===== src/rtl/uart_tx_fifo_if.sv =====
// Handshake bundle between the byte producer, the FIFO and the UART transmitter.
// slave is the FIFO side; master is the side driving writes and tx_busy.
interface uart_tx_fifo_if #(
    parameter int LOG2_DEPTH = 4
);
    logic [7:0]          wr_data;
    logic                wr_en;
    logic                full;
    logic                empty;
    logic [LOG2_DEPTH:0] count;
    logic                overflow;
    logic [7:0]          tx_data;
    logic                tx_ok;
    logic                tx_busy;
    logic                idle;

    modport slave (
        input  wr_data, wr_en, tx_busy,
        output full, empty, count, overflow, tx_data, tx_ok, idle
    );

    modport master (
        output wr_data, wr_en, tx_busy,
        input  full, empty, count, overflow, tx_data, tx_ok, idle
    );
endinterface


===== src/rtl/uart_tx_fifo.sv =====
// Circular byte FIFO feeding a UART transmitter over its data/ok/busy handshake.
// count excludes the byte already presented on tx_data.
module uart_tx_fifo #(
    parameter int LOG2_DEPTH = 4
) (
    input  logic           clk,
    input  logic           reset,
    uart_tx_fifo_if.slave  bus
);
    localparam int DEPTH = 1 << LOG2_DEPTH;

    logic [7:0]            r_mem [DEPTH];
    logic [LOG2_DEPTH-1:0] r_wr_ptr;
    logic [LOG2_DEPTH-1:0] r_rd_ptr;
    logic [LOG2_DEPTH:0]   r_count;
    logic [7:0]            r_tx_data;
    logic                  r_tx_ok;
    logic                  r_overflow;

    logic                  w_full;
    logic                  w_empty;
    logic                  w_push;
    logic                  w_launch;

    assign w_full   = (r_count == (LOG2_DEPTH+1)'(DEPTH));
    assign w_empty  = (r_count == '0);
    assign w_push   = bus.wr_en && !w_full;
    // tx_busy rises only a cycle after the transmitter sees tx_ok, so !r_tx_ok blocks a double launch.
    assign w_launch = !w_empty && !bus.tx_busy && !r_tx_ok;

    // Storage write; contents need no reset since count gates every read.
    always_ff @(posedge clk) begin
        if (w_push) r_mem[r_wr_ptr] <= bus.wr_data;
    end

    // Pointers wrap naturally modulo DEPTH.
    always_ff @(posedge clk or posedge reset) begin
        if (reset) begin
            r_wr_ptr <= '0;
            r_rd_ptr <= '0;
        end else begin
            if (w_push)   r_wr_ptr <= r_wr_ptr + 1'b1;
            if (w_launch) r_rd_ptr <= r_rd_ptr + 1'b1;
        end
    end

    // Occupancy: push and launch in the same cycle cancel out.
    always_ff @(posedge clk or posedge reset) begin
        if (reset)                     r_count <= '0;
        else if (w_push && !w_launch)  r_count <= r_count + 1'b1;
        else if (!w_push && w_launch)  r_count <= r_count - 1'b1;
    end

    // Registered transmitter strobe and data; tx_data holds between launches.
    always_ff @(posedge clk or posedge reset) begin
        if (reset) begin
            r_tx_ok   <= 1'b0;
            r_tx_data <= 8'h00;
        end else begin
            r_tx_ok <= w_launch;
            if (w_launch) r_tx_data <= r_mem[r_rd_ptr];
        end
    end

    // One-cycle pulse for each write dropped while full.
    always_ff @(posedge clk or posedge reset) begin
        if (reset) r_overflow <= 1'b0;
        else       r_overflow <= bus.wr_en && w_full;
    end

    assign bus.full     = w_full;
    assign bus.empty    = w_empty;
    assign bus.count    = r_count;
    assign bus.overflow = r_overflow;
    assign bus.tx_data  = r_tx_data;
    assign bus.tx_ok    = r_tx_ok;
    assign bus.idle     = w_empty && !r_tx_ok && !bus.tx_busy;
endmodule


===== src/flat_wrapper.sv =====
// flat-port wrapper written by rule: the top's interface ports become plain ports
module uart_tx_fifo_flat 
#(
    parameter int LOG2_DEPTH = 4
)
  (clk, reset, bus_wr_data, bus_wr_en, bus_tx_busy, bus_full, bus_empty, bus_count, bus_overflow, bus_tx_data, bus_tx_ok, bus_idle);
  uart_tx_fifo_if #(.LOG2_DEPTH(LOG2_DEPTH)) bus_i ();
  input  logic clk;
  input  logic reset;
  input wire logic [$bits(bus_i.wr_data)-1:0] bus_wr_data;
  input wire logic [$bits(bus_i.wr_en)-1:0] bus_wr_en;
  input wire logic [$bits(bus_i.tx_busy)-1:0] bus_tx_busy;
  output wire logic [$bits(bus_i.full)-1:0] bus_full;
  output wire logic [$bits(bus_i.empty)-1:0] bus_empty;
  output wire logic [$bits(bus_i.count)-1:0] bus_count;
  output wire logic [$bits(bus_i.overflow)-1:0] bus_overflow;
  output wire logic [$bits(bus_i.tx_data)-1:0] bus_tx_data;
  output wire logic [$bits(bus_i.tx_ok)-1:0] bus_tx_ok;
  output wire logic [$bits(bus_i.idle)-1:0] bus_idle;
  assign bus_i.wr_data = bus_wr_data;
  assign bus_i.wr_en = bus_wr_en;
  assign bus_i.tx_busy = bus_tx_busy;
  assign bus_full = bus_i.full;
  assign bus_empty = bus_i.empty;
  assign bus_count = bus_i.count;
  assign bus_overflow = bus_i.overflow;
  assign bus_tx_data = bus_i.tx_data;
  assign bus_tx_ok = bus_i.tx_ok;
  assign bus_idle = bus_i.idle;
  uart_tx_fifo #(.LOG2_DEPTH(LOG2_DEPTH)) u_core (.clk(clk), .reset(reset), .bus(bus_i));
endmodule

===== config.mk =====
export PLATFORM = asap7
export DESIGN_NAME = uart_tx_fifo_flat
export DESIGN_NICKNAME = d
export VERILOG_FILES = /design/src/rtl/uart_tx_fifo_if.sv /design/src/rtl/uart_tx_fifo.sv /design/src/flat_wrapper.sv
export SDC_FILE = /design/constraint.sdc
export NUM_CORES = 1
export LEC_CHECK = 0
export ABC_AREA = 1
export BUFFER_PORTS_ARGS = -buffer_cell BUFx2_ASAP7_75t_R
export CAP_MARGIN = 0
export CORE_MARGIN = 2.5
export CORE_UTILIZATION = 31
export CORNER = TC
export DETAILED_ROUTE_END_ITERATION = 8
export PLACE_DENSITY = 0.5
export SLEW_MARGIN = 20
export SYNTH_ARGS = -nofsm -noshare
export SYNTH_HDL_FRONTEND = slang
export SYNTH_SLANG_ARGS = --single-unit

===== constraint.sdc =====
# times in ps, capacitances in fF
create_clock -name clk -period 345 [get_ports clk]
set_input_delay 69 -clock clk [delete_from_list [all_inputs] [get_ports clk]]
set_output_delay 69 -clock clk [all_outputs]
set_load 1 [all_outputs]

==> results of run 1 <==
-- registers in the layout, summed over array words and instances, names as in the netlist --
| signal | flops |
|---|---|
| u_core.r_wr_ptr | 4 |
| u_core.bus.overflow | 1 |
| u_core.bus.count | 5 |
| u_core.bus.tx_ok | 1 |
| u_core.r_rd_ptr | 4 |
| u_core.r_mem | 128 |
| u_core.bus.tx_data | 8 |
-- area by class of cell --
type	instances	area [sq um]	area share (%)
timing repair buffer	63	5.21	4.34
sequential	151	46.0	38.4
tap	136	3.97	3.30
inverter	96	4.24	3.54
tie	23	1.01	0.838
clock buffer	22	4.51	3.75
multi-input combinational	530	53.5	44.6
clock inverter	10	1.57	1.31
-- where the power goes --
| part | switching [uW] | internal (uW) |
|---|---|---|
| Combinational | 724 | 682 |
| Clock | 223 | 287 |
| Sequential | 170 | 962 |
| Total | 1120 | 1930 |
-- cells in the final DEF (no fill, tap or decap), types with 6 or more instances in the layout --
cell / count
OAI21x1_ASAP7_75t_R: 73
NOR2x1_ASAP7_75t_R: 37
AO21x1_ASAP7_75t_R: 65
XOR2x2_ASAP7_75t_R: 8
BUFx2_ASAP7_75t_R: 31
NAND2x1_ASAP7_75t_R: 129
TIEHIx1_ASAP7_75t_R: 23
DFFASRHQNx1_ASAP7_75t_R: 23
BUFx10_ASAP7_75t_R: 16
OA21x2_ASAP7_75t_R: 111
NAND2x2_ASAP7_75t_R: 11
AOI21x1_ASAP7_75t_R: 43
DFFHQNx1_ASAP7_75t_R: 128
INVx1_ASAP7_75t_R: 94
BUFx3_ASAP7_75t_R: 32
AND2x2_ASAP7_75t_R: 6
OR3x1_ASAP7_75t_R: 30
-- layer usage --
metal | vias to the layer above | global-route usage [%]
M7 | - | 0
M3 | 179 | 9.59
M5 | 0 | 1.14
M2 | 3873 | 13.0
M1 | 2769 | -
M6 | 0 | 0
M4 | 27 | 1.30
-- how the worst max path moves through the flow --
stage                                         start                              end  slack (ps)  cells after the start
floorplan           u_core.bus.count[2]$_DFFE_PP0P_  u_core.bus.count[3]$_DFFE_PP0P_        0.08                     10
global placement    u_core.bus.count[0]$_DFFE_PP0P_  u_core.bus.count[3]$_DFFE_PP0P_          17                      9
detailed placement  u_core.bus.count[0]$_DFFE_PP0P_  u_core.bus.count[3]$_DFFE_PP0P_          14                      9
CTS                 u_core.bus.count[0]$_DFFE_PP0P_  u_core.bus.count[3]$_DFFE_PP0P_           7                      9
global route        u_core.bus.count[0]$_DFFE_PP0P_  u_core.bus.count[3]$_DFFE_PP0P_           4                      9
finish              u_core.bus.count[0]$_DFFE_PP0P_  u_core.bus.count[3]$_DFFE_PP0P_          16                      9
-- worst register-to-register path: stages (launching register included) --
cell and delay [ps]:
DFFASRHQNx1_ASAP7_75t_R 76, AND2x2_ASAP7_75t_R 35, NAND2x2_ASAP7_75t_R 19, OAI21x1_ASAP7_75t_R 23, NAND3x1_ASAP7_75t_R 24, AOI21x1_ASAP7_75t_R 21, FAx1_ASAP7_75t_R 36, NOR2x1_ASAP7_75t_R 16
AO21x1_ASAP7_75t_R 25, XOR2x2_ASAP7_75t_R 33
-- per-stage QoR --
stage | hold WS, ps | instance area, sq um | setup slack (ps)
after floorplan | 63.1 | 110 | 0.0846
after global placement | 64.7 | 114 | 17.2
after detailed placement | 64.6 | 114 | 14.5
after CTS | 3.72 | 120 | 7.47
after global routing | 1.83 | 120 | 3.66
final | 7.53 | 120 | 16.4
-- cells by family (layout without fill, tap and decap cells) --
kind of cell / count (synthesis) / count (layout) / share of synthesized area (%)
compound gates: 297 / 297 / 28.5
xor+xnor: 8 / 8 / 1.17
fa+ha+maj: 1 / 1 / 0.187
buf+inv: 153 / 191 / 8.95
flops: 151 / 151 / 42.1
other cells: 1 / 23 / 0.0400
simple gates: 224 / 224 / 19.1
==> impl_results.html, run 1 <==
<table>
<tr><th>Metric</th><th>Value</th></tr>
<tr><th colspan="2">Detailed routing</th></tr>
<tr><td>DRC marker count from the first detailed-route iteration</td><td>slightly above 80</td></tr>
<tr><td>Routed wire length</td><td>approximately 2400 um</td></tr>
<tr><td>M2 wire length</td><td>1130 um</td></tr>
<tr><td>Final ANT Viol Nets</td><td>0</td></tr>
<tr><td>Top layer used by detailed routing</td><td>M5</td></tr>
<tr><td>Post-DR vias/cell</td><td>6.64</td></tr>
<tr><td>Average routed wire per standard cell</td><td>approximately 2.3 um</td></tr>
<tr><td>WL M4</td><td>approximately 110 um</td></tr>
<tr><td>M3 Routed Length</td><td>roughly 1100 um</td></tr>
<tr><td>Number of detailed-route iterations in the first pass</td><td>4</td></tr>
<tr><td>Routed vias</td><td>6848</td></tr>
<tr><td>Final routed DRC violation total</td><td>0</td></tr>
<tr><th colspan="2">Timing</th></tr>
<tr><td>Post-route fraction of the period consumed by the critical path</td><td>between 90% and 100%</td></tr>
<tr><td>Unrepaired setup endpoints after global routing</td><td>false</td></tr>
<tr><td>Number of failing setup endpoints in the final timing report</td><td>0</td></tr>
<tr><td>Setup TNS</td><td>0 ps</td></tr>
<tr><td>Layout Skew</td><td>around 5.8 ps</td></tr>
<tr><td>Worst-case headroom to the max-slew limit</td><td>between 30% and 40%</td></tr>
<tr><td>Final count of pins violating max slew</td><td>0</td></tr>
<tr><td>Slew at the pin closest to its max-slew limit</td><td>211 ps</td></tr>
<tr><td>Hold violation count in the final report</td><td>0</td></tr>
<tr><td>Tmin final</td><td>between 300 and 400 ps</td></tr>
<tr><td>Achievable frequency</td><td>between 3 and 4 GHz</td></tr>
<tr><th colspan="2">Finish</th></tr>
<tr><td>Proportion of layout cells with a drive suffix above 1</td><td>between 20 and 30%</td></tr>
<tr><td>Number of nets at the end of the flow</td><td>895</td></tr>
<tr><td>Inserted Diodes</td><td>0</td></tr>
<tr><td>Final-layout fill cell count</td><td>approximately 1700</td></tr>
<tr><td>Filler-free cell count of the finished design</td><td>a little over 1000</td></tr>
<tr><td>Area overhead of the layout relative to synthesis</td><td>9.76%</td></tr>
<tr><td>Final cell utilization of the core</td><td>between 30% and 40%</td></tr>
<tr><th colspan="2">Clock tree</th></tr>
<tr><td>Clock root cell</td><td>BUFx4_ASAP7_75t_R</td></tr>
<tr><td>Clock insertion delay at the later pin of the skew report</td><td>between 80 and 90 ps</td></tr>
<tr><td>CTS H-Tree Depth</td><td>4</td></tr>
<tr><td>Total clock sinks</td><td>between 150 and 200</td></tr>
<tr><td>Clock tree from TritonCTS</td><td>built</td></tr>
<tr><td>Number of buffers added for setup after CTS</td><td>0</td></tr>
<tr><td>Cells resized by post-CTS repair</td><td>0</td></tr>
<tr><td>Total CTS buffers</td><td>17</td></tr>
<tr><td>Hold buffers post-CTS</td><td>0</td></tr>
<tr><td>Deepest clock path buffer count</td><td>2</td></tr>
<tr><td>Clock slew at reported path FFs</td><td>roughly 17 ps</td></tr>
<tr><th colspan="2">Floorplan</th></tr>
<tr><td>Placeable core region</td><td>approximately 340 sq um</td></tr>
<tr><td>Area enclosed by the die boundary</td><td>between 500 and 600 sq um</td></tr>
<tr><td>Initial Util</td><td>a little under a third</td></tr>
<tr><td>Count of pins on the block boundary</td><td>30</td></tr>
<tr><td>Count of standard-cell rows</td><td>68</td></tr>
<tr><td>DIE HEIGHT</td><td>between 20 and 25 um</td></tr>
<tr><td>Chip width</td><td>about 24 um</td></tr>
<tr><th colspan="2">Setup path</th></tr>
<tr><td>Crit path max-delay family</td><td>simple AND/OR/NAND/NOR gates</td></tr>
<tr><td>Reg2reg setup slack</td><td>around 16 ps</td></tr>
<tr><td>Type of origin of the critical path</td><td>flop</td></tr>
<tr><td>Depth of the worst register-to-register path</td><td>9</td></tr>
<tr><td>Critical Path Sink Type</td><td>flop</td></tr>
<tr><td>Number of buffers and inverters on the critical path</td><td>0</td></tr>
<tr><td>Critical path data required time</td><td>between 400 and 500 ps</td></tr>
<tr><td>Crit path largest cell delay</td><td>approximately 76 ps</td></tr>
<tr><td>Critical Path, Cell by Cell</td><td>AND2x2 -&gt; NAND2x2 -&gt; OAI21x1 -&gt; NAND3x1 -&gt; AOI21x1 -&gt; FAx1 -&gt; NOR2x1 -&gt; AO21x1 -&gt; XOR2x2</td></tr>
<tr><td>Max FO, Critical Path</td><td>4</td></tr>
<tr><td>Arrival time of data at the critical path endpoint</td><td>~390 ps</td></tr>
<tr><td>Setup Crit Path Kind</td><td>reg -&gt; reg</td></tr>
<tr><td>Critical-path top delay cell</td><td>DFFASRHQNx1_ASAP7_75t_R</td></tr>
<tr><td>R2r startpoint</td><td>u_core.bus.count[0]$_DFFE_PP0P_</td></tr>
<tr><td>Crit Reg-Reg Endpoint</td><td>u_core.bus.count[3]$_DFFE_PP0P_</td></tr>
<tr><th colspan="2">GRT</th></tr>
<tr><td>Number of global-route vias before repair</td><td>approximately 6200</td></tr>
<tr><td>Gr ovfl total</td><td>0</td></tr>
<tr><td>Pin count of the biggest net entering global routing</td><td>33</td></tr>
<tr><td>Global-route usage over all layers</td><td>5.14%</td></tr>
<tr><td>Global-route wire length before repair</td><td>3590 um</td></tr>
<tr><th colspan="2">Job</th></tr>
<tr><td># Max-Cap Violations</td><td>0</td></tr>
<tr><th colspan="2">Synthesis</th></tr>
<tr><td>Share of synthesized area occupied by flip-flops and latches</td><td>42.1%</td></tr>
<tr><td>Cells after synthesis</td><td>approximately 840</td></tr>
<tr><td>Flip-flop cell with the highest count after synthesis</td><td>DFFHQNx1_ASAP7_75t_R</td></tr>
<tr><td>Largest area contributor in the synthesized netlist</td><td>DFFHQNx1_ASAP7_75t_R</td></tr>
<tr><td>Count of synthesis-stage warnings from yosys</td><td>1</td></tr>
<tr><td>Mean Syn Cell Area</td><td>0.131 sq um</td></tr>
<tr><td>Distinct cell type count of the synthesized netlist</td><td>31</td></tr>
<tr><td>Post-synth design cell area</td><td>~110 sq um</td></tr>
<tr><td>Leading post-synthesis cells by cell area</td><td>DFFHQNx1_ASAP7_75t_R (34%), OA21x2_ASAP7_75t_R (10%), NAND2x1_ASAP7_75t_R (10%)</td></tr>
<tr><td>Proportion of netlist area held by the largest area contributor</td><td>about a third</td></tr>
<tr><td>Post-synthesis sequential element count</td><td>151</td></tr>
<tr><td>Most instantiated cells after synthesis</td><td>NAND2x1_ASAP7_75t_R (129), DFFHQNx1_ASAP7_75t_R (128), OA21x2_ASAP7_75t_R (111)</td></tr>
<tr><td>Most frequent cell after synthesis</td><td>NAND2x1_ASAP7_75t_R</td></tr>
<tr><td>Fraction of registers with async set or reset after synthesis</td><td>15.2%</td></tr>
<tr><th colspan="2">Status</th></tr>
<tr><td>Status</td><td>finished clean</td></tr>
<tr><th colspan="2">Hold path</th></tr>
<tr><td>Worst min-delay path startpoint</td><td>bus_wr_en</td></tr>
<tr><td>Capture endpoint of the worst hold path</td><td>u_core.bus.overflow$_DFF_PP0_</td></tr>
<tr><td>Path category of the worst min-delay check</td><td>in -&gt; reg</td></tr>
<tr><td>Hold-critical path depth</td><td>2</td></tr>
<tr><th colspan="2">Placed design</th></tr>
<tr><td>Placer congestion estimate</td><td>0.541</td></tr>
<tr><td>Cells after DPL</td><td>about 1000</td></tr>
<tr><td>HPWL after detailed placement</td><td>roughly 1600 um</td></tr>
<tr><td>Buffers added on ports</td><td>29</td></tr>
<tr><th colspan="2">Pwr</th></tr>
<tr><td>Static Leak</td><td>0.0925 uW</td></tr>
<tr><td>Post-layout total power</td><td>between 3000 and 4000 uW</td></tr>
<tr><td>Cell area power density</td><td>between 20000 and 30000 nW/um^2</td></tr>
<tr><td>Maximum vdd drop</td><td>~0.0049 V</td></tr>
</table>
No activity file was read; power rests on OpenSTA's default activity.
==> run 2, diff against run 1 <==
- CTS_BUF_LIST: default -> BUFx4_ASAP7_75t_R
==> impl_results.html, run 2 (synthesis gave the netlist of run 1 again) <==
<table>
<tr><th>Metric</th><th>Value</th></tr>
<tr><th colspan="2">Clock tree</th></tr>
<tr><td>Clock insertion delay at the later pin of the skew report</td><td>77 ps (-8 ps)</td></tr>
<tr><td>CTS H-Tree Depth</td><td>4 (unchanged)</td></tr>
<tr><td>Clock root cell</td><td>BUFx4_ASAP7_75t_R</td></tr>
<tr><td>Clock tree from TritonCTS</td><td>built</td></tr>
<tr><td>Cells resized by post-CTS repair</td><td>0 (unchanged)</td></tr>
<tr><td>Clock slew at reported path FFs</td><td>28 ps (+11 ps)</td></tr>
<tr><td>Total CTS buffers</td><td>17 (unchanged)</td></tr>
<tr><td>Hold buffers post-CTS</td><td>0 (unchanged)</td></tr>
<tr><td>Deepest clock path buffer count</td><td>2 (unchanged)</td></tr>
<tr><td>Total clock sinks</td><td>151 (unchanged)</td></tr>
<tr><th colspan="2">Finish</th></tr>
<tr><td>Most common cell after layout, fill and taps aside</td><td>NAND2x1_ASAP7_75t_R</td></tr>
<tr><td>Area overhead of the layout relative to synthesis</td><td>7.63%</td></tr>
<tr><td>Filler-free cell count of the finished design</td><td>1031 (unchanged)</td></tr>
<tr><td>Proportion of layout cells with a drive suffix above 1</td><td>27.0% (unchanged)</td></tr>
<tr><td>Number of nets at the end of the flow</td><td>895 (unchanged)</td></tr>
<tr><td>Flip-flop count of the largest register after layout</td><td>128 (unchanged)</td></tr>
<tr><td>Largest reg by FF count</td><td>u_core.r_mem</td></tr>
<tr><td>Inserted Diodes</td><td>0 (unchanged)</td></tr>
<tr><td>Most frequent cells in the layout</td><td>NAND2x1_ASAP7_75t_R (129), DFFHQNx1_ASAP7_75t_R (128), OA21x2_ASAP7_75t_R (111), INVx1_ASAP7_75t_R (94), OAI21x1_ASAP7_75t_R (73)</td></tr>
<tr><td>Final cell utilization of the core</td><td>34.2% (-0.68 points)</td></tr>
<tr><th colspan="2">Detailed routing</th></tr>
<tr><td>Average routed wire per standard cell</td><td>2.29 um (-0.34%)</td></tr>
<tr><td>Final routed DRC violation total</td><td>0 (unchanged)</td></tr>
<tr><td>Routed wire length</td><td>2360 um (-0.34%)</td></tr>
<tr><td>Top layer used by detailed routing</td><td>M5</td></tr>
<tr><td>M3 Routed Length</td><td>1080 um (-0.46%)</td></tr>
<tr><td>Final ANT Viol Nets</td><td>0 (unchanged)</td></tr>
<tr><td>Number of detailed-route iterations in the first pass</td><td>4 (unchanged)</td></tr>
<tr><td>WL M4</td><td>109 um (-2.7%)</td></tr>
<tr><td>Routed vias</td><td>6864 (+0.23%)</td></tr>
<tr><td>M2 wire length</td><td>1130 um (about the same)</td></tr>
<tr><td>Post-DR vias/cell</td><td>6.66 (+0.23%)</td></tr>
<tr><td>DRC marker count from the first detailed-route iteration</td><td>74 (-8.6%)</td></tr>
<tr><th colspan="2">Floorplan</th></tr>
<tr><td>Initial Util</td><td>31.8% (unchanged)</td></tr>
<tr><td>Count of pins on the block boundary</td><td>30 (unchanged)</td></tr>
<tr><td>DIE HEIGHT</td><td>23.8 um (unchanged)</td></tr>
<tr><td>Chip width</td><td>23.8 um (unchanged)</td></tr>
<tr><td>Count of standard-cell rows</td><td>68 (unchanged)</td></tr>
<tr><td>Placeable core region</td><td>344 sq um (unchanged)</td></tr>
<tr><td>Area enclosed by the die boundary</td><td>565 sq um (unchanged)</td></tr>
<tr><th colspan="2">Hold path</th></tr>
<tr><td>Path category of the worst min-delay check</td><td>in -&gt; reg</td></tr>
<tr><th colspan="2">Timing</th></tr>
<tr><td>Layout Skew</td><td>5.93 ps (+0.145 ps)</td></tr>
<tr><td>Post-route fraction of the period consumed by the critical path</td><td>95.6% (+0.39 points)</td></tr>
<tr><td>Achievable frequency</td><td>3.03 GHz (-0.41%)</td></tr>
<tr><td>Setup TNS</td><td>0 ps (unchanged)</td></tr>
<tr><td>Final setup margin</td><td>15.0 ps (-1.35 ps)</td></tr>
<tr><td>Number of failing setup endpoints in the final timing report</td><td>0 (unchanged)</td></tr>
<tr><td>Unrepaired setup endpoints after global routing</td><td>false</td></tr>
<tr><td>Slew at the pin closest to its max-slew limit</td><td>208 ps (-2.86 ps)</td></tr>
<tr><td>Worst-case headroom to the max-slew limit</td><td>34.9% (+0.89 points)</td></tr>
<tr><td>Hold violation count in the final report</td><td>0 (unchanged)</td></tr>
<tr><td>Tmin final</td><td>330 ps (+1.35 ps)</td></tr>
<tr><td>Final count of pins violating max slew</td><td>0 (unchanged)</td></tr>
<tr><th colspan="2">Placed design</th></tr>
<tr><td>HPWL after detailed placement</td><td>1640 um (unchanged)</td></tr>
<tr><td>Placer congestion estimate</td><td>0.541 (unchanged)</td></tr>
<tr><td>Buffers added on ports</td><td>29 (unchanged)</td></tr>
<tr><td>Cells after DPL</td><td>997 (unchanged)</td></tr>
<tr><td>Worst-case setup slack after placement</td><td>14.5 ps (unchanged)</td></tr>
<tr><th colspan="2">GRT</th></tr>
<tr><td>Gr ovfl total</td><td>0 (unchanged)</td></tr>
<tr><td>Global-route usage over all layers</td><td>5.11% (-0.031 points)</td></tr>
<tr><td>Pin count of the biggest net entering global routing</td><td>33 (unchanged)</td></tr>
<tr><td>Number of global-route vias before repair</td><td>6164 (+0.049%)</td></tr>
<tr><td>Global-route wire length before repair</td><td>3590 um (-0.22%)</td></tr>
<tr><th colspan="2">Setup path</th></tr>
<tr><td>Arrival time of data at the critical path endpoint</td><td>390 ps (-4 ps)</td></tr>
<tr><td>Critical path data required time</td><td>405 ps (-5 ps)</td></tr>
<tr><td>Critical Path Sink Type</td><td>flop</td></tr>
<tr><td>Max FO, Critical Path</td><td>4 (unchanged)</td></tr>
<tr><td>Type of origin of the critical path</td><td>flop</td></tr>
<tr><td>Setup Crit Path Kind</td><td>reg -&gt; reg</td></tr>
<tr><td>Critical Path, Cell by Cell</td><td>AND2x2 -&gt; NAND2x2 -&gt; OAI21x1 -&gt; NAND3x1 -&gt; AOI21x1 -&gt; FAx1 -&gt; NOR2x1 -&gt; AO21x1 -&gt; XOR2x2</td></tr>
<tr><td>Crit path max-delay family</td><td>simple AND/OR/NAND/NOR gates</td></tr>
<tr><td>Crit path largest cell delay</td><td>79 ps (+3 ps)</td></tr>
<tr><td>Critical-path top delay cell</td><td>DFFASRHQNx1_ASAP7_75t_R</td></tr>
<tr><td>Reg2reg setup slack</td><td>15 ps (about the same)</td></tr>
<tr><td>Number of buffers and inverters on the critical path</td><td>0 (unchanged)</td></tr>
<tr><th colspan="2">Pwr</th></tr>
<tr><td>Maximum vdd drop</td><td>0.00453 V (-8.1%)</td></tr>
<tr><td>Static Leak</td><td>0.0883 uW (-4.6%)</td></tr>
<tr><td>Cell area power density</td><td>24300 nW/um^2 (-4.3%)</td></tr>
<tr><td>Post-layout total power</td><td>2860 uW (-6.2%)</td></tr>
<tr><th colspan="2">Status</th></tr>
<tr><td>Status</td><td>finished clean</td></tr>
<tr><th colspan="2">Job</th></tr>
<tr><td># Max-Cap Violations</td><td>0 (unchanged)</td></tr>
</table>
## run 2: stage by stage
stage          area, sq um  hold slack, ps
2_1_floorplan          110            63.1
5_1_grt                118            7.12
3_3_place_gp           114            64.7
6_report               118            11.9
3_5_place_dp           114            64.6
4_1_cts                118            9.14
## run 2: cell type report
class | instances | area (sq um)
Tie cell | 23 | 1.01
Clock buffer | 19 | 1.94
Multi-Input combinational cell | 530 | 53.5
Sequential cell | 151 | 46.0
Timing Repair Buffer | 63 | 5.21
Clock inverter | 13 | 1.81
Fill cell | 1694 | 226
Tap cell | 136 | 3.97
Inverter | 96 | 4.24
## run 2: final timing paths
path	cells past startpoint	end	start
max in group asynchronous	2	u_core.bus.tx_data[0]$_DFFE_PP0P_	reset
min in group asynchronous	2	u_core.bus.overflow$_DFF_PP0_	reset
worst max-delay path	9	u_core.bus.count[3]$_DFFE_PP0P_	u_core.bus.count[0]$_DFFE_PP0P_
worst min-delay path	2	u_core.bus.overflow$_DFF_PP0_	bus_wr_en
worst min register to register	2	u_core.r_mem[7][5]$_DFFE_PP_	u_core.r_mem[7][5]$_DFFE_PP_
worst max register to register	9	u_core.bus.count[3]$_DFFE_PP0P_	u_core.bus.count[0]$_DFFE_PP0P_
## run 2: layer usage
metal | track usage, % | vias up
M1 | - | 2769
M2 | 13.0 | 3897
M3 | 9.53 | 167
M4 | 1.25 | 31
M5 | 1.05 | 0
M6 | 0 | 0
M7 | 0 | -
## run 2: where the power goes
group,leakage (uW),internal [uW],switching [uW]
Combinational,0.0514,682,724
Sequential,0.0333,957,170
Clock,0.00367,118,209
## run 2: timing repair
item / 4_1_cts / 5_1_grt
endpoints found under the setup margin: 0 / 1
hold endpoints to repair: 0 / 0
setup buffers: 0 / 2
## run 2: worst register-to-register path: stages, from the launching register on
cell and delay (ps):
DFFASRHQNx1_ASAP7_75t_R 79, AND2x2_ASAP7_75t_R 35, NAND2x2_ASAP7_75t_R 19, OAI21x1_ASAP7_75t_R 23, NAND3x1_ASAP7_75t_R 25, AOI21x1_ASAP7_75t_R 21, FAx1_ASAP7_75t_R 36, NOR2x1_ASAP7_75t_R 16
AO21x1_ASAP7_75t_R 25, XOR2x2_ASAP7_75t_R 33
==> run 3, diff against run 2 <==
- ABC_AREA: 1 -> 0
- RECOVER_POWER: default -> 25
==> impl_results.html, run 3 <==
<table>
<tr><th>Metric</th><th>Value</th></tr>
<tr><th colspan="2">Status</th></tr>
<tr><td>Status</td><td>finished with violations</td></tr>
<tr><td>Failing checks</td><td>setup timing</td></tr>
<tr><th colspan="2">Timing</th></tr>
<tr><td>Layout Skew</td><td>6.32 ps (+0.390 ps)</td></tr>
<tr><td>Final count of pins violating max slew</td><td>0 (unchanged)</td></tr>
<tr><td>Slew at the pin closest to its max-slew limit</td><td>232 ps (+23.2 ps)</td></tr>
<tr><td>Setup TNS</td><td>-21.4 ps (-21.4 ps)</td></tr>
<tr><td>Hold violation count in the final report</td><td>0 (unchanged)</td></tr>
<tr><td>Post-route fraction of the period consumed by the critical path</td><td>102% (+6.3 points)</td></tr>
<tr><td>Final setup margin</td><td>-6.73 ps (-21.8 ps)</td></tr>
<tr><td>Unrepaired setup endpoints after global routing</td><td>false</td></tr>
<tr><td>Tmin final</td><td>352 ps (+21.8 ps)</td></tr>
<tr><td>Number of failing setup endpoints in the final timing report</td><td>4 (+4)</td></tr>
<tr><td>Worst-case headroom to the max-slew limit</td><td>27.6% (-7.2 points)</td></tr>
<tr><td>Achievable frequency</td><td>2.84 GHz (-6.2%)</td></tr>
<tr><th colspan="2">Detailed routing</th></tr>
<tr><td>Final ANT Viol Nets</td><td>0 (unchanged)</td></tr>
<tr><td>Routed wire length</td><td>2140 um (-9.2%)</td></tr>
<tr><td>Number of detailed-route iterations in the first pass</td><td>4 (unchanged)</td></tr>
<tr><td>Final routed DRC violation total</td><td>0 (unchanged)</td></tr>
<tr><td>Average routed wire per standard cell</td><td>2.22 um (-3.1%)</td></tr>
<tr><td>Routed vias</td><td>6588 (-4.0%)</td></tr>
<tr><td>Post-DR vias/cell</td><td>6.82 (+2.4%)</td></tr>
<tr><td>DRC marker count from the first detailed-route iteration</td><td>183 (+150%)</td></tr>
<tr><th colspan="2">Finish</th></tr>
<tr><td>Area overhead of the layout relative to synthesis</td><td>5.48%</td></tr>
<tr><td>Flip-flop count of the largest register after layout</td><td>128 (unchanged)</td></tr>
<tr><td>Register Area</td><td>46.0 sq um (unchanged)</td></tr>
<tr><td>Filler-free cell count of the finished design</td><td>966 (-6.3%)</td></tr>
<tr><td>Number of nets at the end of the flow</td><td>832 (-7.0%)</td></tr>
<tr><td>Most common cell after layout, fill and taps aside</td><td>NOR2x1_ASAP7_75t_R</td></tr>
<tr><td>Final instance area</td><td>111 sq um (-5.3%)</td></tr>
<tr><td>Combined area of the multi-input logic cells</td><td>48.9 sq um (-8.5%)</td></tr>
<tr><td>Most frequent cells in the layout</td><td>NOR2x1_ASAP7_75t_R (132), DFFHQNx1_ASAP7_75t_R (128), AO21x1_ASAP7_75t_R (126), INVx1_ASAP7_75t_R (89), NAND2x1_ASAP7_75t_R (66)</td></tr>
<tr><td>Final-layout fill cell count</td><td>1635 (-3.5%)</td></tr>
<tr><td>Proportion of layout cells with a drive suffix above 1</td><td>26.3% (-0.72 points)</td></tr>
<tr><td>Inserted Diodes</td><td>0 (unchanged)</td></tr>
<tr><td>Largest reg by FF count</td><td>u_core.r_mem</td></tr>
<tr><th colspan="2">Placed design</th></tr>
<tr><td>Placer congestion estimate</td><td>0.517 (-4.4%)</td></tr>
<tr><td>Buffers added on ports</td><td>29 (unchanged)</td></tr>
<tr><td>HPWL after detailed placement</td><td>1370 um (-16%)</td></tr>
<tr><td>Cells after DPL</td><td>934 (-6.3%)</td></tr>
<tr><td>Area post-placement</td><td>108 sq um (-4.8%)</td></tr>
<tr><th colspan="2">Synthesis</th></tr>
<tr><td>Fraction of registers with async set or reset after synthesis</td><td>15.2% (unchanged)</td></tr>
<tr><td>Leading post-synthesis cells by cell area</td><td>DFFHQNx1_ASAP7_75t_R (35%), NOR2x1_ASAP7_75t_R (11%), AO21x1_ASAP7_75t_R (10%)</td></tr>
<tr><td>Post-synthesis sequential element count</td><td>151 (unchanged)</td></tr>
<tr><td>Proportion of netlist area held by the largest area contributor</td><td>35.3% (+1.2 points)</td></tr>
<tr><td>Largest area contributor in the synthesized netlist</td><td>DFFHQNx1_ASAP7_75t_R</td></tr>
<tr><td>Most frequent cell after synthesis</td><td>NOR2x1_ASAP7_75t_R</td></tr>
<tr><td>Share of synthesized area occupied by flip-flops and latches</td><td>43.6% (+1.5 points)</td></tr>
<tr><td>Count of synthesis-stage warnings from yosys</td><td>1 (unchanged)</td></tr>
<tr><td>Cells after synthesis</td><td>794 (-4.9%)</td></tr>
<tr><td>Mean Syn Cell Area</td><td>0.133 sq um (+1.6%)</td></tr>
<tr><td>Distinct cell type count of the synthesized netlist</td><td>32 (+3.2%)</td></tr>
<tr><td>Flip-flop cell with the highest count after synthesis</td><td>DFFHQNx1_ASAP7_75t_R</td></tr>
<tr><td>Post-synth design cell area</td><td>106 sq um (-3.4%)</td></tr>
<tr><td>Most instantiated cells after synthesis</td><td>NOR2x1_ASAP7_75t_R (132), DFFHQNx1_ASAP7_75t_R (128), AO21x1_ASAP7_75t_R (126)</td></tr>
<tr><th colspan="2">Setup path</th></tr>
<tr><td>R2r startpoint</td><td>u_core.r_rd_ptr[0]$_DFFE_PP0P_</td></tr>
<tr><td>Critical path data required time</td><td>402 ps (-2 ps)</td></tr>
<tr><td>Crit path from</td><td>u_core.r_rd_ptr[0]$_DFFE_PP0P_</td></tr>
<tr><td>Max FO, Critical Path</td><td>131 (+127)</td></tr>
<tr><td>Setup Crit Path Kind</td><td>reg -&gt; reg</td></tr>
<tr><td>Capturing element of the worst setup path</td><td>u_core.bus.tx_data[5]$_DFFE_PP0P_</td></tr>
<tr><td>Reg2reg setup slack</td><td>-7 ps (-22 ps)</td></tr>
<tr><td>Arrival time of data at the critical path endpoint</td><td>409 ps (+19 ps)</td></tr>
<tr><td>Type of origin of the critical path</td><td>flop</td></tr>
<tr><td>Crit Reg-Reg Endpoint</td><td>u_core.bus.tx_data[5]$_DFFE_PP0P_</td></tr>
<tr><td>Depth of the worst register-to-register path</td><td>6 (-3)</td></tr>
<tr><td>Critical Path Sink Type</td><td>flop</td></tr>
<tr><th colspan="2">Floorplan</th></tr>
<tr><td>Count of standard-cell rows</td><td>67 (-1.5%)</td></tr>
<tr><td>Chip width</td><td>23.5 um (-1.3%)</td></tr>
<tr><td>Area enclosed by the die boundary</td><td>550 sq um (-2.7%)</td></tr>
<tr><td>Count of pins on the block boundary</td><td>30 (unchanged)</td></tr>
<tr><td>DIE HEIGHT</td><td>23.5 um (-1.3%)</td></tr>
<tr><td>Initial Util</td><td>31.7% (-0.065 points)</td></tr>
<tr><td>Placeable core region</td><td>333 sq um (-3.2%)</td></tr>
<tr><th colspan="2">Clock tree</th></tr>
<tr><td>Clock insertion delay at the later pin of the skew report</td><td>77 ps (about the same)</td></tr>
<tr><td>Number of buffers added for setup after CTS</td><td>0 (unchanged)</td></tr>
<tr><td>Total CTS buffers</td><td>17 (unchanged)</td></tr>
<tr><td>Total clock sinks</td><td>151 (unchanged)</td></tr>
<tr><td>Cells resized by post-CTS repair</td><td>0 (unchanged)</td></tr>
<tr><td>Deepest clock path buffer count</td><td>2 (unchanged)</td></tr>
<tr><td>Clock root cell</td><td>BUFx4_ASAP7_75t_R</td></tr>
<tr><td>Clock tree from TritonCTS</td><td>built</td></tr>
<tr><td>Clock slew at reported path FFs</td><td>27 ps (about the same)</td></tr>
<tr><td>Hold buffers post-CTS</td><td>0 (unchanged)</td></tr>
<tr><td>CTS H-Tree Depth</td><td>4 (unchanged)</td></tr>
<tr><th colspan="2">GRT</th></tr>
<tr><td>Gr ovfl total</td><td>0 (unchanged)</td></tr>
<tr><td>Global-route usage over all layers</td><td>4.65% (-0.46 points)</td></tr>
<tr><td>Pin count of the biggest net entering global routing</td><td>132 (+300%)</td></tr>
<tr><td>Number of global-route vias before repair</td><td>5816 (-5.6%)</td></tr>
<tr><td>Global-route wire length before repair</td><td>3240 um (-9.6%)</td></tr>
<tr><th colspan="2">Hold path</th></tr>
<tr><td>Path category of the worst min-delay check</td><td>in -&gt; reg</td></tr>
<tr><th colspan="2">Pwr</th></tr>
<tr><td>Proportion of power drawn by combinational gates</td><td>45.4% (-3.8 points)</td></tr>
<tr><td>Maximum vdd drop</td><td>0.00644 V (+42%)</td></tr>
<tr><td>Cell internal pwr</td><td>1820 uW (+3.4%)</td></tr>
<tr><td>Static Leak</td><td>0.0801 uW (-9.3%)</td></tr>
<tr><td>Switching component of the power</td><td>993 uW (-10%)</td></tr>
<tr><td>Cell area power density</td><td>25200 nW/um^2 (+3.7%)</td></tr>
<tr><td>Switching share of power</td><td>35.3% (-3.2 points)</td></tr>
<tr><td>Fraction of power consumed by sequential logic</td><td>43.2% (+3.8 points)</td></tr>
<tr><td>Clock network power share</td><td>11.4% (about the same)</td></tr>
<tr><th colspan="2">Job</th></tr>
<tr><td># Max-Cap Violations</td><td>0 (unchanged)</td></tr>
</table>
-- run 3: changes by cell type after synthesis, moves of 42 or more --
cell / previous run / this run
AO21x1_ASAP7_75t_R: 65 / 126
AOI21x1_ASAP7_75t_R: 43 / 1
NAND2x1_ASAP7_75t_R: 129 / 66
NOR2x1_ASAP7_75t_R: 37 / 132
OA211x2_ASAP7_75t_R: 2 / 65
OA21x2_ASAP7_75t_R: 111 / 10
OAI21x1_ASAP7_75t_R: 73 / 1
-- run 3: layer usage --
metal / wire length (um) / GRT usage, % / vias up
M1: - / - / 2672
M5: 38 / 1.17 / 0
M4: 99 / 1.08 / 35
M7: 0 / 0 / -
M2: 1000 / 11.4 / 3688
M6: 0 / 0 / 0
M3: 998 / 8.88 / 193
-- run 3: how the worst min path moves through the flow --
stage,start,end,cells after the start
after floorplan,u_core.r_mem[11][5]$_DFFE_PP_,u_core.r_mem[11][5]$_DFFE_PP_,2
after global placement,u_core.r_mem[15][5]$_DFFE_PP_,u_core.r_mem[15][5]$_DFFE_PP_,2
after detailed placement,u_core.r_mem[15][0]$_DFFE_PP_,u_core.r_mem[15][0]$_DFFE_PP_,2
after CTS,bus_wr_en,u_core.bus.overflow$_DFF_PP0_,2
after global routing,bus_wr_en,u_core.bus.overflow$_DFF_PP0_,2
final,bus_wr_en,u_core.bus.overflow$_DFF_PP0_,2
-- run 3: power groups by stage --
stage	logic, uW	registers, uW	clock network [uW]
after global routing	1340	1230	342
after CTS	1280	1220	327
after floorplan	1170	1220	0
final	1270	1210	321
after detailed placement	1280	1240	0
after global placement	1280	1240	0
-- run 3: stage by stage --
| step | hold WS [ps] | setup WS, ps | utilization [%] | total power (uW) |
|---|---|---|---|---|
| 5_1_grt | 8.48 | 6.35 | 33.5 | 2920 |
| 4_1_cts | 10.3 | 13.2 | 33.5 | 2830 |
| 3_5_place_dp | 71.2 | 26.0 | 32.5 | 2520 |
| 2_1_floorplan | 68.9 | 26.2 | - | 2380 |
| 6_report | 15.8 | -6.73 | 33.5 | 2810 |
| 3_3_place_gp | 71.3 | 28.0 | 32.5 | 2520 |
-- run 3: cells by family (layout without fill, tap and decap cells) --
kind of cell / after synthesis / after routing / share of synthesized area (%)
compound gates: 237 / 237 / 22.9
other cells: 1 / 23 / 0.0414
buf+inv: 155 / 171 / 10.1
fa+ha+maj: 2 / 2 / 0.317
simple gates: 238 / 238 / 21.6
flops: 151 / 151 / 43.6
xor+xnor: 10 / 10 / 1.53
-- run 3: layout make-up --
type	count	share of cell area, %
clock buffer	18	1.65
clock inverter	14	1.30
inverter	90	3.55
multi-input combinational	487	43.9
sequential	151	41.3
tap	134	3.51
tie	23	0.903
timing repair buffer	49	3.89
-- run 3: worst max-delay path, stage by stage (launching register included) --
cell and delay, ps:
DFFASRHQNx1_ASAP7_75t_R 71, BUFx24_ASAP7_75t_R 39, NAND2x1_ASAP7_75t_R 44, OA211x2_ASAP7_75t_R 34, OA33x2_ASAP7_75t_R 31, AO21x1_ASAP7_75t_R 20, OA21x2_ASAP7_75t_R 22
